--- config.mk ---
export PLATFORM = ihp-sg13g2
export DESIGN_NAME = lfsr_share_ctrl
export DESIGN_NICKNAME = d
export VERILOG_FILES = /design/src/rtl/lfsr_ctrl_pkg.sv /design/src/rtl/dffr.sv /design/src/rtl/lfsr_galois.sv /design/src/rtl/rr_arbiter.sv /design/src/rtl/lfsr_share_ctrl.sv
export SDC_FILE = /design/constraint.sdc
export NUM_CORES = 1
export LEC_CHECK = 0
export BUFFER_PORTS_ARGS = -buffer_cell sg13g2_buf_2
export CAP_MARGIN = 10
export CORE_ASPECT_RATIO = 0.75
export CORE_MARGIN = 20
export CORE_UTILIZATION = 46
export DETAILED_ROUTE_END_ITERATION = 10
export GPL_TIMING_DRIVEN = 0
export PLACE_DENSITY = 0.75
export SYNTH_ARGS = -nofsm -noshare
export SYNTH_HDL_FRONTEND = slang
export SYNTH_HIERARCHICAL = 1
export SYNTH_SLANG_ARGS = --single-unit
--- constraint.sdc ---
create_clock -name clk_i -period 3.58 [get_ports clk_i]
set_input_delay 0.716 -clock clk_i [delete_from_list [all_inputs] [get_ports clk_i]]
set_output_delay 0.716 -clock clk_i [all_outputs]
set_load 0.02 [all_outputs]
--- src/rtl/lfsr_ctrl_pkg.sv ---
// Shared types for the LFSR sharing controller: FSM encoding and counter sizing.
package lfsr_ctrl_pkg;

  typedef enum logic [1:0] {
    ST_INIT  = 2'd0,
    ST_WARM  = 2'd1,
    ST_READY = 2'd2,
    ST_GAP   = 2'd3
  } state_t;

  // Counter must hold max(WARMUP, STRIDE)-1; never narrower than one bit.
  function automatic int cnt_width(input int warmup, input int stride);
    int m;
    m = (warmup > stride) ? warmup : stride;
    return (m < 2) ? 1 : $clog2(m);
  endfunction

endpackage

--- src/rtl/dffr.sv ---
// Plain resettable register with asynchronous active-low reset.
module dffr #(
  parameter int           W   = 1,
  parameter logic [W-1:0] RST = '0
) (
  input  logic         clk_i,
  input  logic         rst_n_i,
  input  logic [W-1:0] d_i,
  output logic [W-1:0] q_o
);

  always_ff @(posedge clk_i or negedge rst_n_i) begin
    if (!rst_n_i) q_o <= RST;
    else          q_o <= d_i;
  end

endmodule

--- src/rtl/lfsr_galois.sv ---
// Free-running right-shift Galois LFSR; a write overrides the step for one cycle.
module lfsr_galois #(
  parameter int                    DATA_WIDTH = 32,
  parameter logic [DATA_WIDTH-1:0] POLY       = 32'h8020_0003
) (
  input  logic                  clk_i,
  input  logic                  rst_n_i,
  input  logic                  wr_i,
  input  logic [DATA_WIDTH-1:0] dat_i,
  output logic [DATA_WIDTH-1:0] state_o
);

  logic [DATA_WIDTH-1:0] lfsr_q, lfsr_d;

  always_comb begin
    if (wr_i)           lfsr_d = dat_i;
    else if (lfsr_q[0]) lfsr_d = (lfsr_q >> 1) ^ POLY;
    else                lfsr_d = lfsr_q >> 1;
  end

  always_ff @(posedge clk_i or negedge rst_n_i) begin
    if (!rst_n_i) lfsr_q <= '0;
    else          lfsr_q <= lfsr_d;
  end

  assign state_o = lfsr_q;

endmodule

--- src/rtl/rr_arbiter.sv ---
// Combinational round-robin pick: first asserted request at or after ptr_i, wrapping.
module rr_arbiter #(
  parameter  int NUM_REQ = 4,
  localparam int IW      = $clog2(NUM_REQ)
) (
  input  logic [NUM_REQ-1:0] req_i,
  input  logic [IW-1:0]      ptr_i,
  input  logic               en_i,
  output logic [NUM_REQ-1:0] gnt_o,
  output logic [IW-1:0]      win_o,
  output logic               vld_o
);

  logic [IW:0]   sum;
  logic [IW-1:0] idx;

  always_comb begin
    gnt_o = '0;
    win_o = '0;
    vld_o = 1'b0;
    sum   = '0;
    idx   = '0;
    for (int i = 0; i < NUM_REQ; i++) begin
      sum = {1'b0, ptr_i} + (IW+1)'(i);
      if (sum >= (IW+1)'(NUM_REQ)) sum = sum - (IW+1)'(NUM_REQ);
      idx = sum[IW-1:0];
      if (en_i && !vld_o && req_i[idx]) begin
        vld_o      = 1'b1;
        win_o      = idx;
        gnt_o[idx] = 1'b1;
      end
    end
  end

endmodule

--- src/rtl/lfsr_share_ctrl.sv ---
// Seeds, warms up and time-shares one free-running Galois LFSR among NUM_REQ requesters.
module lfsr_share_ctrl
  import lfsr_ctrl_pkg::*;
#(
  parameter int                    DATA_WIDTH = 32,
  parameter logic [DATA_WIDTH-1:0] POLY       = 32'h8020_0003,
  parameter logic [DATA_WIDTH-1:0] SEED_DEF   = 32'h0000_0001,
  parameter int                    NUM_REQ    = 4,
  parameter int                    WARMUP     = 16,
  parameter int                    STRIDE     = 8
) (
  input  logic                  clk_i,
  input  logic                  rst_n_i,
  input  logic                  seed_wr_i,
  input  logic [DATA_WIDTH-1:0] seed_i,
  input  logic [NUM_REQ-1:0]    req_i,
  output logic [NUM_REQ-1:0]    gnt_o,
  output logic [DATA_WIDTH-1:0] rnd_o,
  output logic                  ready_o,
  output logic                  lockup_o
);

  localparam int            IW      = $clog2(NUM_REQ);
  localparam int            CW      = cnt_width(WARMUP, STRIDE);
  localparam logic [CW-1:0] WARM_LD = CW'(WARMUP - 1);
  localparam logic [CW-1:0] GAP_LD  = CW'(STRIDE - 1);

  logic [1:0]            state_raw;
  state_t                state_q, state_d;
  logic [IW-1:0]         ptr_q, ptr_d;
  logic [CW-1:0]         cnt_q, cnt_d;
  logic [NUM_REQ-1:0]    gnt_q, arb_gnt;
  logic [DATA_WIDTH-1:0] rnd_q, lfsr_st, lfsr_dat;
  logic [IW-1:0]         arb_win;
  logic                  arb_vld, arb_en, lock_det, lfsr_wr;
  logic                  ready_q, lockup_q;

  dffr #(.W(2), .RST(ST_INIT)) u_state (
    .clk_i(clk_i), .rst_n_i(rst_n_i), .d_i(state_d), .q_o(state_raw)
  );
  assign state_q = state_t'(state_raw);

  dffr #(.W(IW), .RST('0)) u_ptr (
    .clk_i(clk_i), .rst_n_i(rst_n_i), .d_i(ptr_d), .q_o(ptr_q)
  );

  lfsr_galois #(.DATA_WIDTH(DATA_WIDTH), .POLY(POLY)) u_lfsr (
    .clk_i(clk_i), .rst_n_i(rst_n_i), .wr_i(lfsr_wr), .dat_i(lfsr_dat), .state_o(lfsr_st)
  );

  // A seed write or lock-up recovery in the same cycle discards any selection.
  assign lock_det = (state_q != ST_INIT) && (lfsr_st == '0);
  assign arb_en   = (state_q == ST_READY) && !seed_wr_i && !lock_det;

  rr_arbiter #(.NUM_REQ(NUM_REQ)) u_arb (
    .req_i(req_i), .ptr_i(ptr_q), .en_i(arb_en),
    .gnt_o(arb_gnt), .win_o(arb_win), .vld_o(arb_vld)
  );

  always_comb begin
    state_d  = state_q;
    cnt_d    = cnt_q;
    ptr_d    = ptr_q;
    lfsr_wr  = 1'b0;
    lfsr_dat = SEED_DEF;
    if (seed_wr_i || lock_det) begin
      lfsr_wr = 1'b1;
      if (seed_wr_i && seed_i != '0) lfsr_dat = seed_i;
      state_d = ST_WARM;
      cnt_d   = WARM_LD;
    end else begin
      case (state_q)
        ST_INIT: begin
          lfsr_wr = 1'b1;
          state_d = ST_WARM;
          cnt_d   = WARM_LD;
        end
        ST_WARM, ST_GAP: begin
          if (cnt_q == '0) state_d = ST_READY;
          else             cnt_d   = cnt_q - 1'b1;
        end
        ST_READY: begin
          if (arb_vld) begin
            state_d = ST_GAP;
            cnt_d   = GAP_LD;
            ptr_d   = (arb_win == IW'(NUM_REQ - 1)) ? '0 : arb_win + 1'b1;
          end
        end
        default: state_d = ST_INIT;
      endcase
    end
  end

  always_ff @(posedge clk_i or negedge rst_n_i) begin
    if (!rst_n_i) begin
      cnt_q    <= '0;
      gnt_q    <= '0;
      rnd_q    <= '0;
      ready_q  <= 1'b0;
      lockup_q <= 1'b0;
    end else begin
      cnt_q   <= cnt_d;
      gnt_q   <= arb_gnt;
      ready_q <= (state_d == ST_READY);
      if (arb_vld)  rnd_q    <= lfsr_st;
      if (lock_det) lockup_q <= 1'b1;
    end
  end

  assign gnt_o    = gnt_q;
  assign rnd_o    = rnd_q;
  assign ready_o  = ready_q;
  assign lockup_o = lockup_q;

endmodule

-- Word level (Yosys, flattened, before mapping)
Cells that the tools add are included.
- magnitude comparators: 12
- reductions and logical operators: 29
- shift-type cells: 0
- multipliers: 0
- bitwise gates (word level): 5
- add/sub/neg operators: 9
- equal/unequal tests: 7
- div/mod/pow operators: 0
- muxes and demuxes: 47
- operator list (cell ; count):
    2-to-1 mux 32 bit ; 4
    logical NOT 32 bit ; 1
    nonzero test 32 bit ; 1
    2-to-1 mux 4 bit ; 7
    2-to-1 mux 2 bit ; 12
    logical AND 1 bit ; 15
    2-to-1 mux 1 bit ; 14
    < comparator 2 x 3 -> 1 bit (second input constant) ; 4
    bitwise OR 4 bit ; 3
    case mux 4 bit (3 select lines) ; 1
    greater-or-equal comparator 3 bit (second input constant) ; 3
    binary-select mux 1 bit (select 2 bit) ; 4
    demux 1 bit (select 2 bit) ; 4
    equality test 2 bit (second input constant) ; 4
    greater-or-equal comparator 2 x 1 -> 1 bit (second input constant) ; 4
    subtractor 2 x 1 -> 2 bit (second input constant) ; 4
    adder 2 x 2 -> 3 bit (second input constant) ; 2
    case mux 2 bit (3 select lines) ; 1
    logical NOT 1 bit ; 5
    logical NOT 4 bit ; 1
    inverter 3 -> 4 bit ; 1
    subtractor 4 x 1 -> 4 bit (second input constant) ; 1
    adder 2 x 1 -> 3 bit (second input constant) ; 1
    greater-or-equal comparator 2 x 3 -> 1 bit (second input constant) ; 1
    11 further kinds ; 11
- memories kept: 0
- logic and storage cells: 117
- input bits: 39
- flip-flop bits (word level): 78
- latch bits: 0
- output and inout bits: 38
- memory bits (read-only): 0
- bits in writable memories: 0

-- Depth between registers and ports, before layout
Gate-level depths: netlist (run 1).
- word-level depth: 22
- depth in mapped cells: 14
- depth with buffers taken out: 13

-- Modules after synthesis
The synthesis (run 1) kept the hierarchy.
- by module, submodules not included (module ; area each (um^2) ; times used ; sequential area each (um^2) ; cells each):
    lfsr_share_ctrl ; 3735.8 ; 1 ; 2057.5 ; 181
    lfsr_galois ; 2376.9 ; 1 ; 1567.6 ; 74
    rr_arbiter ; 711.2 ; 1 ; 0.0 ; 63
    dffr ; 98.0 ; 2 ; 98.0 ; 2

-- Least setup slack after synthesis (run 1)
OpenSTA, ideal clock, no wires.
- path type: input to register
- from: input port seed_wr_i
- to: register u_ptr.q_o[1]
- stages: 13
- path slack: 1.326 ns
- arrival: 2.119 ns
- library setup time: 0.134 ns
- data required time: 3.446 ns
- buffers on the path: 2
- cells stage by stage: buf_2 > inv_1 > buf_1 > and3_1 > and2_1 > nand2b_2 > a22oi_1 > or3_1 > nand3_1 > o21ai_1 > xnor2_1 > and3_1 > a221oi_1
- word-level cells in the longest chain between the ends: 19
- elaborated cells on any way between the ends: 27
- classes of those cells: 1 x add/sub; 1 x eq/ne; 9 x mux; 1 x bitwise; 15 x reduce/logical
- RTL lines (element ; line ; RTL):
    start, declared ; lfsr_share_ctrl.sv:14 ; input logic seed_wr_i,
    logical NOT 1 bit * ; lfsr_share_ctrl.sv:53 ; assign arb_en = (state_q == ST_READY) && !seed_wr_i && !lock_det;
    logical AND 1 bit * (2 in a row) ; lfsr_share_ctrl.sv:53 ;
    named net arb_en ; lfsr_share_ctrl.sv:35 ; logic arb_vld, arb_en, lock_det, lfsr_wr;
    logical AND 1 bit ; rr_arbiter.sv:27 ; if (en_i && !vld_o && req_i[idx]) begin
    2-to-1 mux 1 bit ; rr_arbiter.sv:27 ;
    logical NOT 1 bit ; rr_arbiter.sv:27 ;
    logical AND 1 bit (2 in a row) ; rr_arbiter.sv:27 ;
    2-to-1 mux 1 bit ; rr_arbiter.sv:27 ;
    logical NOT 1 bit ; rr_arbiter.sv:27 ;
    logical AND 1 bit (2 in a row) ; rr_arbiter.sv:27 ;
    2-to-1 mux 1 bit ; rr_arbiter.sv:27 ;
    logical NOT 1 bit ; rr_arbiter.sv:27 ;
    logical AND 1 bit (2 in a row) ; rr_arbiter.sv:27 ;
    2-to-1 mux 2 bit * ; rr_arbiter.sv:27 ;
    named net arb_win[1] ; lfsr_share_ctrl.sv:34 ; logic [IW-1:0] arb_win;
    adder 2 x 1 -> 2 bit / equality test 2 bit (equally long branches) ; lfsr_share_ctrl.sv:86 ; ptr_d = (arb_win == IW'(NUM_REQ - 1)) ? '0 : arb_win + 1'b1;
    2-to-1 mux 2 bit * ; lfsr_share_ctrl.sv:86 ;
    end signal, assigned ; dffr.sv:14 ; else q_o <= d_i;
    end, declared ; dffr.sv:9 ; output logic [W-1:0] q_o
Mark *: on every way through the listed nets, which the timed path passes. The rest lies on a longest branch.
A chain may end at the register's enable or synchronous reset.

-- Final worst setup path (run 1)
- from: register u_lfsr.lfsr_q[0], in the netlist u_lfsr/state_o[0]
- to: register u_ptr.q_o[1]
- word-level cells in the longest chain between the ends: 20
- elaborated cells on any way between the ends: 28
- classes of those cells: 1 x add/sub; 1 x eq/ne; 9 x mux; 1 x bitwise; 16 x reduce/logical
- RTL lines (element ; line ; RTL):
    start, declared ; lfsr_galois.sv:13 ; logic [DATA_WIDTH-1:0] lfsr_q, lfsr_d;
    start signal, assigned ; lfsr_galois.sv:23 ; else lfsr_q <= lfsr_d;
    logical NOT 32 bit * ; lfsr_share_ctrl.sv:52 ; assign lock_det = (state_q != ST_INIT) && (lfsr_st == '0);
    logical AND 1 bit * ; lfsr_share_ctrl.sv:52 ;
    logical NOT 1 bit * ; lfsr_share_ctrl.sv:53 ;
    logical AND 1 bit * ; lfsr_share_ctrl.sv:53 ;
    named net arb_en ; lfsr_share_ctrl.sv:35 ;
    logical AND 1 bit ; rr_arbiter.sv:27 ;
    2-to-1 mux 1 bit ; rr_arbiter.sv:27 ;
    logical NOT 1 bit ; rr_arbiter.sv:27 ;
    (+4 left out) ; n/a ;
    logical AND 1 bit (2 in a row) ; rr_arbiter.sv:27 ;
    2-to-1 mux 1 bit ; rr_arbiter.sv:27 ;
    logical NOT 1 bit ; rr_arbiter.sv:27 ;
    logical AND 1 bit (2 in a row) ; rr_arbiter.sv:27 ;
    2-to-1 mux 2 bit * ; rr_arbiter.sv:27 ;
    named net arb_win[1] ; lfsr_share_ctrl.sv:34 ;
    adder 2 x 1 -> 2 bit / equality test 2 bit (equally long branches) ; lfsr_share_ctrl.sv:86 ;
    2-to-1 mux 2 bit * ; lfsr_share_ctrl.sv:86 ;
Marks and branches as above.

==> reports/metrics.yaml, run 1 <==
setup_path:
  crit_family: "simple AND/OR/NAND/NOR gates"
  crit_start: "u_lfsr/state_o[0]$_DFF_PN0_"
  worstSetupPathDepth: 15
  reg2regPathDepth: 15
  r2r-end: "u_ptr/q_o[1]$_DFF_PN0_"
  worst-path-buf-inv: 2
  crit_top_cell: "and3_1"
  cp_slowest_cell: "or4_1"
  critical_path.max_stage_delay_ns: 0.28
  critPathLaunchType: "flop"
  worstSetupPathType: "flop to flop"
  rrSetupSlack_ns: 1.13
  path_cells: "nor4_2, nand4_1, or4_1, buf_4, buf_1, and3_1, nand2b_1, or2_1, a22oi_1, or3_1, nand3_1, o21ai_1, xnor2_1, and3_1, a221oi_1"
  arrival_ns: 2.59
  reg2reg_from: "u_lfsr/state_o[0]$_DFF_PN0_"
  crit_fanout: 8
  endpoint_kind: "flop"
  cp.required_ns: 3.72
  endpoint: "u_ptr/q_o[1]$_DFF_PN0_"
timing:
  fin_crit_ns: 2.45
  rsz0062_at_grt: "false"
  timing.final.ws_setup_ns: 1.13
  max_freq_ghz: 0.408
  max_slew.worst_pin.slew_ns: 0.257
  fin_skew_ns: 0.00646
  finalHoldViolations: 0
  maxSlewViolCount: 0
  drv_fanout: 1
  finalCritPeriodShare: 0.685
  tns_ns: 0
  whs_ns: 0.287
  setup_violations: 0
  relSlewSlack: 0.897
min_path:
  hp-class: "flop to flop"
clock_tree:
  clockRootBuffer: "buf_8"
  postCtsSetupBuffers: 0
  clk_latency_ns: 0.29
  cts_tree: "built"
  cts_hold_buf: 0
  cts_buffers: 17
  cts-htree-levels: 4
  cts_buffer_depth: 2
  post_cts_resized: 0
  cts.reportedPaths.clkPinSlew_ns: 0.03
  clock_sinks: 78
pwr:
  leakagePower_uw: 0.434
  power.density_mw_per_mm2: 267
  intPower_uw: 1950
  p_switching_uw: 361
  ir_drop_mv: 1.45
  pwr-share-seq: 0.538
  share_clk_of_total_power: 0.412
  p_sw_frac: 0.156
  combPwrFrac: 0.050
run:
  drv_cap: 0
finish:
  synthToLayoutAreaGrowth_pct: 23.2
  antenna_cells: 0
  nNetsFinal: 481
  final_common_cell: "dfrbpq_1"
  instances_no_fill: 442
  drive_gt1_frac: 0.262
  final_cell_mix: "dfrbpq_1 (78), buf_2 (77), mux2_1 (62)"
outcome:
  status: "complete, but fails checks"
  violations: "max-fanout violations"
floorplanning:
  fp.dieArea_mm2: 0.0268
  chipWidth_um: 183
  rows: 27
  die_y_um: 147
  initial_utilization: 0.484
  boundaryPins: 77
  nWellTaps: 0
  coreArea_mm2: 0.0145
synthesis:
  syn_nets: 361
  syn_inst: 322
  yosysWarnings: 7
  ys_ff_latch: 78
  synth.yosys.seq_area_share: 0.544
  synth.distinct_cells: 33
  syn_area_mm2: 0.00702
  syn_avg_cell_area_um2: 21.8
global_route:
  grt_max_degree: 17
  grt_pass1_wl_um: 21700
  grt_util_all_layers: 0.0733
  grt_pass1_vias: 3112
  antenna_found_initial: 0
  overflow: 0
routing:
  wirelength_um: 14300
  wl_metal4_um: 218
  first_iter_violations: 195
  via_per_inst: 6.40
  first_pass_iters: 4
  wl_metal2_um: 7080
  ant_nets: 0
  wl_metal3_um: 7020
  wl_per_cell_um: 32.4
  drc_errors: 0
  via_count: 2831
placement:
  pre_cts_ws_ns: 0.979
  dp_cells: 423
  dp_hpwl_um: 11300
  gp_congestion: 0.513
  portBuffers: 74
-- power by group through the flow --
stage | registers, µW | clock network (µW) | logic (µW)
floorplan | 1240 | 0 | 69.2
global placement | 1260 | 0 | 106
detailed placement | 1250 | 0 | 114
CTS | 1240 | 962 | 115
global route | 1250 | 993 | 125
finish | 1240 | 953 | 115
-- layer usage --
metal,up-vias,share of wire,GRT usage
Metal5,-,0,0
Metal4,0,0.015,0.000169
Metal3,47,0.49,0.126
Metal2,1326,0.49,0.173
Metal1,1458,-,-
-- cell families (layout without fill, tap and decap cells) --
logic type / count (synthesis) / count (layout) / share of synthesized area
simple gates: 125 / 125 / 0.175
buf+inv: 20 / 140 / 0.0489
mux: 72 / 72 / 0.191
flops: 78 / 78 / 0.544
xor+xnor: 4 / 4 / 0.00827
compound gates: 23 / 23 / 0.0326
-- final cells by class --
class | instances | area, µm²
fillers | 728 | 5850
flip-flops and latches | 78 | 3820
multi-input cells | 224 | 2860
repair buffers | 101 | 867
clock buffers | 17 | 749
plain buffers | 16 | 321
inverters | 4 | 21.8
clock inverters | 2 | 10.9
-- how the worst min path moves through the flow --
stage / from / end / slack (ns) / depth (start not counted)
floorplan: u_lfsr/state_o[27]$_DFF_PN0_ / rnd_o[27]$_DFFE_PN0P_ / 0.31 / 1
global placement: lockup_o$_DFFE_PN0P_ / lockup_o$_DFFE_PN0P_ / 0.27 / 1
detailed placement: lockup_o$_DFFE_PN0P_ / lockup_o$_DFFE_PN0P_ / 0.28 / 1
CTS: lockup_o$_DFFE_PN0P_ / lockup_o$_DFFE_PN0P_ / 0.30 / 1
global route: lockup_o$_DFFE_PN0P_ / lockup_o$_DFFE_PN0P_ / 0.32 / 1
finish: lockup_o$_DFFE_PN0P_ / lockup_o$_DFFE_PN0P_ / 0.29 / 1
-- cell usage after synthesis (all sizes together) --
cell / count / area, µm²
dfrbpq: 78 / 3820
mux2: 71 / 1300
and2: 33 / 299
buf: 16 / 321
nand2: 16 / 116
nor4: 16 / 218
o21ai: 12 / 109
nand2b: 11 / 105
nor2: 9 / 65.3
nor3: 9 / 81.6
nand3: 8 / 72.6
a21oi: 5 / 45.4
and3: 5 / 63.5
nand4: 5 / 54.4
inv: 4 / 21.8
nor2b: 4 / 36.3
xnor2: 4 / 58.1
a22oi: 3 / 32.5
a221oi: 2 / 29.0
and4: 2 / 29.0
nand3b: 2 / 25.4
or2: 2 / 18.1
or4: 2 / 29.0
a21o: 1 / 12.7
mux4: 1 / 38.1
or3: 1 / 12.7
-- stage by stage --
stage	utilization	total power (µW)	area, µm²
floorplan	-	1310	7020
CTS	0.596	2320	8650
detailed placement	0.544	1370	7890
finish	0.596	2310	8650
global route	0.596	2370	8650
global placement	0.530	1360	7690
-- sequential cells by signal, indices dropped and copies added, names as in the netlist --
signal          count
u_lfsr/state_o     32
lockup_o            1
u_state/q_o         2
u_ptr/q_o           2
gnt_o               4
ready_o             1
rnd_o              32
cnt_q               4
Note: power is estimated with default switching activity, not from simulation.
==> inputs of run 2 (changes only) <==
==> constraint.sdc (replaced) <==
create_clock -name clk_i -period 2.26 [get_ports clk_i]
set_input_delay 0.452 -clock clk_i [delete_from_list [all_inputs] [get_ports clk_i]]
set_output_delay 0.452 -clock clk_i [all_outputs]
set_load 0.02 [all_outputs]
==> run 2 against run 1 <==
Compared with the run above: the flow still finishes with violations (max-fanout violations); clock skew barely moved; via count rose by 1.7%; sequential cell count did not move; final cell count rose by 2.7%; worst setup slack got worse by 1.0 ns; maximum frequency rose by 13%; routed wire length rose by 1.9%; total power rose by 59%; clock power rose by 58%; die area did not move; sequential share of layout area fell by 0.68 points.
==> reports/metrics.yaml, run 2 (synthesized netlist as in run 1, its figures left out) <==
timing:
  finalHoldViolations: 0
  fin_skew_ns: 0.00614
  relSlewSlack: 0.899
  max_slew.worst_pin.slew_ns: 0.254
  fin_crit_ns: 2.17
  timing.final.ws_setup_ns: 0.0856
  drv_fanout: 1
  rsz0062_at_grt: "true"
  maxSlewViolCount: 0
  finalCritPeriodShare: 0.962
  setup_violations: 0
  max_freq_ghz: 0.460
min_path:
  hp-class: "flop to flop"
routing:
  via_count: 2880
  wl_metal3_um: 7020
  wirelength_um: 14600
  first_pass_iters: 4
  ant_nets: 0
  first_iter_violations: 191
  wl_metal4_um: 480
  via_per_inst: 6.34
  drc_errors: 0
  wl_metal2_um: 7080
  wl_per_cell_um: 32.1
pwr:
  intPower_uw: 3090
  leakagePower_uw: 0.427
  p_sw_frac: 0.156
  power.density_mw_per_mm2: 416
  p_switching_uw: 571
  pwr-share-seq: 0.539
  ir_drop_mv: 5.59
  combPwrFrac: 0.050
  share_clk_of_total_power: 0.411
clock_tree:
  cts_tree: "built"
  clock_sinks: 78
  cts_buffers: 17
  cts_buffer_depth: 2
  cts_hold_buf: 0
  clk_latency_ns: 0.29
  cts-htree-levels: 4
  clockRootBuffer: "buf_8"
  cts.reportedPaths.clkPinSlew_ns: 0.03
setup_path:
  worstSetupPathType: "flop to flop"
  worst-path-buf-inv: 3
  endpoint_kind: "flop"
  cp_slowest_cell: "or4_1"
  arrival_ns: 2.31
  crit_fanout: 6
  cp.required_ns: 2.40
  crit_family: "simple AND/OR/NAND/NOR gates"
  rrSetupSlack_ns: 0.09
  critical_path.max_stage_delay_ns: 0.29
  path_cells: "nor4_2, nand4_1, or4_1, buf_8, buf_16, and3_2, nand2b_1, or2_1, a22oi_1, buf_1, nor3_2, nor2_2, xnor2_1, and3_1, a221oi_1"
  critPathLaunchType: "flop"
finish:
  fin_util: 0.607
  nNetsFinal: 493
  nFillCells: 718
  antenna_cells: 0
  drive_gt1_frac: 0.278
  synthToLayoutAreaGrowth_pct: 25.4
  final_cell_mix: "buf_2 (77), dfrbpq_1 (73), mux2_1 (62)"
  final_common_cell: "buf_2"
floorplanning:
  initial_utilization: 0.484
  boundaryPins: 77
  fp.dieArea_mm2: 0.0268
  coreArea_mm2: 0.0145
  rows: 27
  die_y_um: 147
  nWellTaps: 0
  chipWidth_um: 183
run:
  drv_cap: 0
placement:
  portBuffers: 74
  dp_hpwl_um: 11300
  gp_congestion: 0.513
  pre_cts_ws_ns: -0.165
global_route:
  overflow: 0
  grt_pass1_wl_um: 21900
  grt_max_degree: 17
  antenna_found_initial: 0
  grt_util_all_layers: 0.0738
  grt_pass1_vias: 3123
outcome:
  violations: "max-fanout violations"
  status: "complete, but fails checks"
## run 2: power by group through the flow
stage / clock network [µW] / logic [µW] / registers (µW)
floorplan: 0 / 110 / 1970
global placement: 0 / 168 / 1990
detailed placement: 0 / 180 / 1990
CTS: 1520 / 182 / 1970
global route: 1570 / 202 / 1980
finish: 1510 / 185 / 1970
## run 2: metrics by stage
step                      setup TNS (ns)  cells  hold slack (ns)  cell area (µm²)  power (µW)
final                                  0    454            0.287             8800        3670
after detailed placement          -0.165    423            0.279             7890        2170
after floorplan                        0    322            0.307             7020        2080
after global routing             -0.0983    454            0.319             8800        3750
after CTS                              0    447            0.298             8690        3680
after global placement                 0    396            0.275             7690        2160
## run 2: path summary, 6_finish.rpt
| check | depth (start not counted) | startpoint | end |
|---|---|---|---|
| max reg2reg | 15 | u_lfsr/state_o[5]$_DFF_PN0_ | u_ptr/q_o[1]$_DFF_PN0_ |
| min reg2reg | 1 | lockup_o$_DFFE_PN0P_ | lockup_o$_DFFE_PN0P_ |
| min | 1 | lockup_o$_DFFE_PN0P_ | lockup_o$_DFFE_PN0P_ |
| min in group asynchronous | 2 | rst_n_i | gnt_o[1]$_DFF_PN0_ |
| max in group asynchronous | 5 | rst_n_i | rnd_o[1]$_DFFE_PN0P_ |
| max | 15 | u_lfsr/state_o[5]$_DFF_PN0_ | u_ptr/q_o[1]$_DFF_PN0_ |
## run 2: worst register-to-register path, stage delays in order (launching register included)
cell and delay (ns):
dfrbpq_1 0.19, nor4_2 0.16, nand4_1 0.20, or4_1 0.29, buf_8 0.11, buf_16 0.07, and3_2 0.11, nand2b_1 0.07
or2_1 0.10, a22oi_1 0.11, buf_1 0.11, nor3_2 0.10, nor2_2 0.07, xnor2_1 0.11, and3_1 0.10, a221oi_1 0.15
## run 2: per-layer routing
metal	up-vias	track usage	part of all wire
Metal5	-	0	0.00069
Metal4	2	0.000169	0.033
Metal3	72	0.125	0.48
Metal2	1324	0.175	0.49
Metal1	1482	-	-
## run 2: final cells by class
cell class | instances | area (µm²) | share of cell area
clock inverters | 2 | 10.9 | 0.00124
inverters | 4 | 21.8 | 0.00247
repair buffers | 113 | 992 | 0.113
plain buffers | 16 | 330 | 0.0375
flip-flops and latches | 78 | 3830 | 0.435
multi-input cells | 224 | 2870 | 0.326
clock buffers | 17 | 749 | 0.0851
## run 2: timing repair
item / in CTS / in global routing
setup buffers: 5 / 7
endpoints found under the setup margin: 4 / 15
pin swaps: 4 / 11
gates resized for setup: 2 / 12
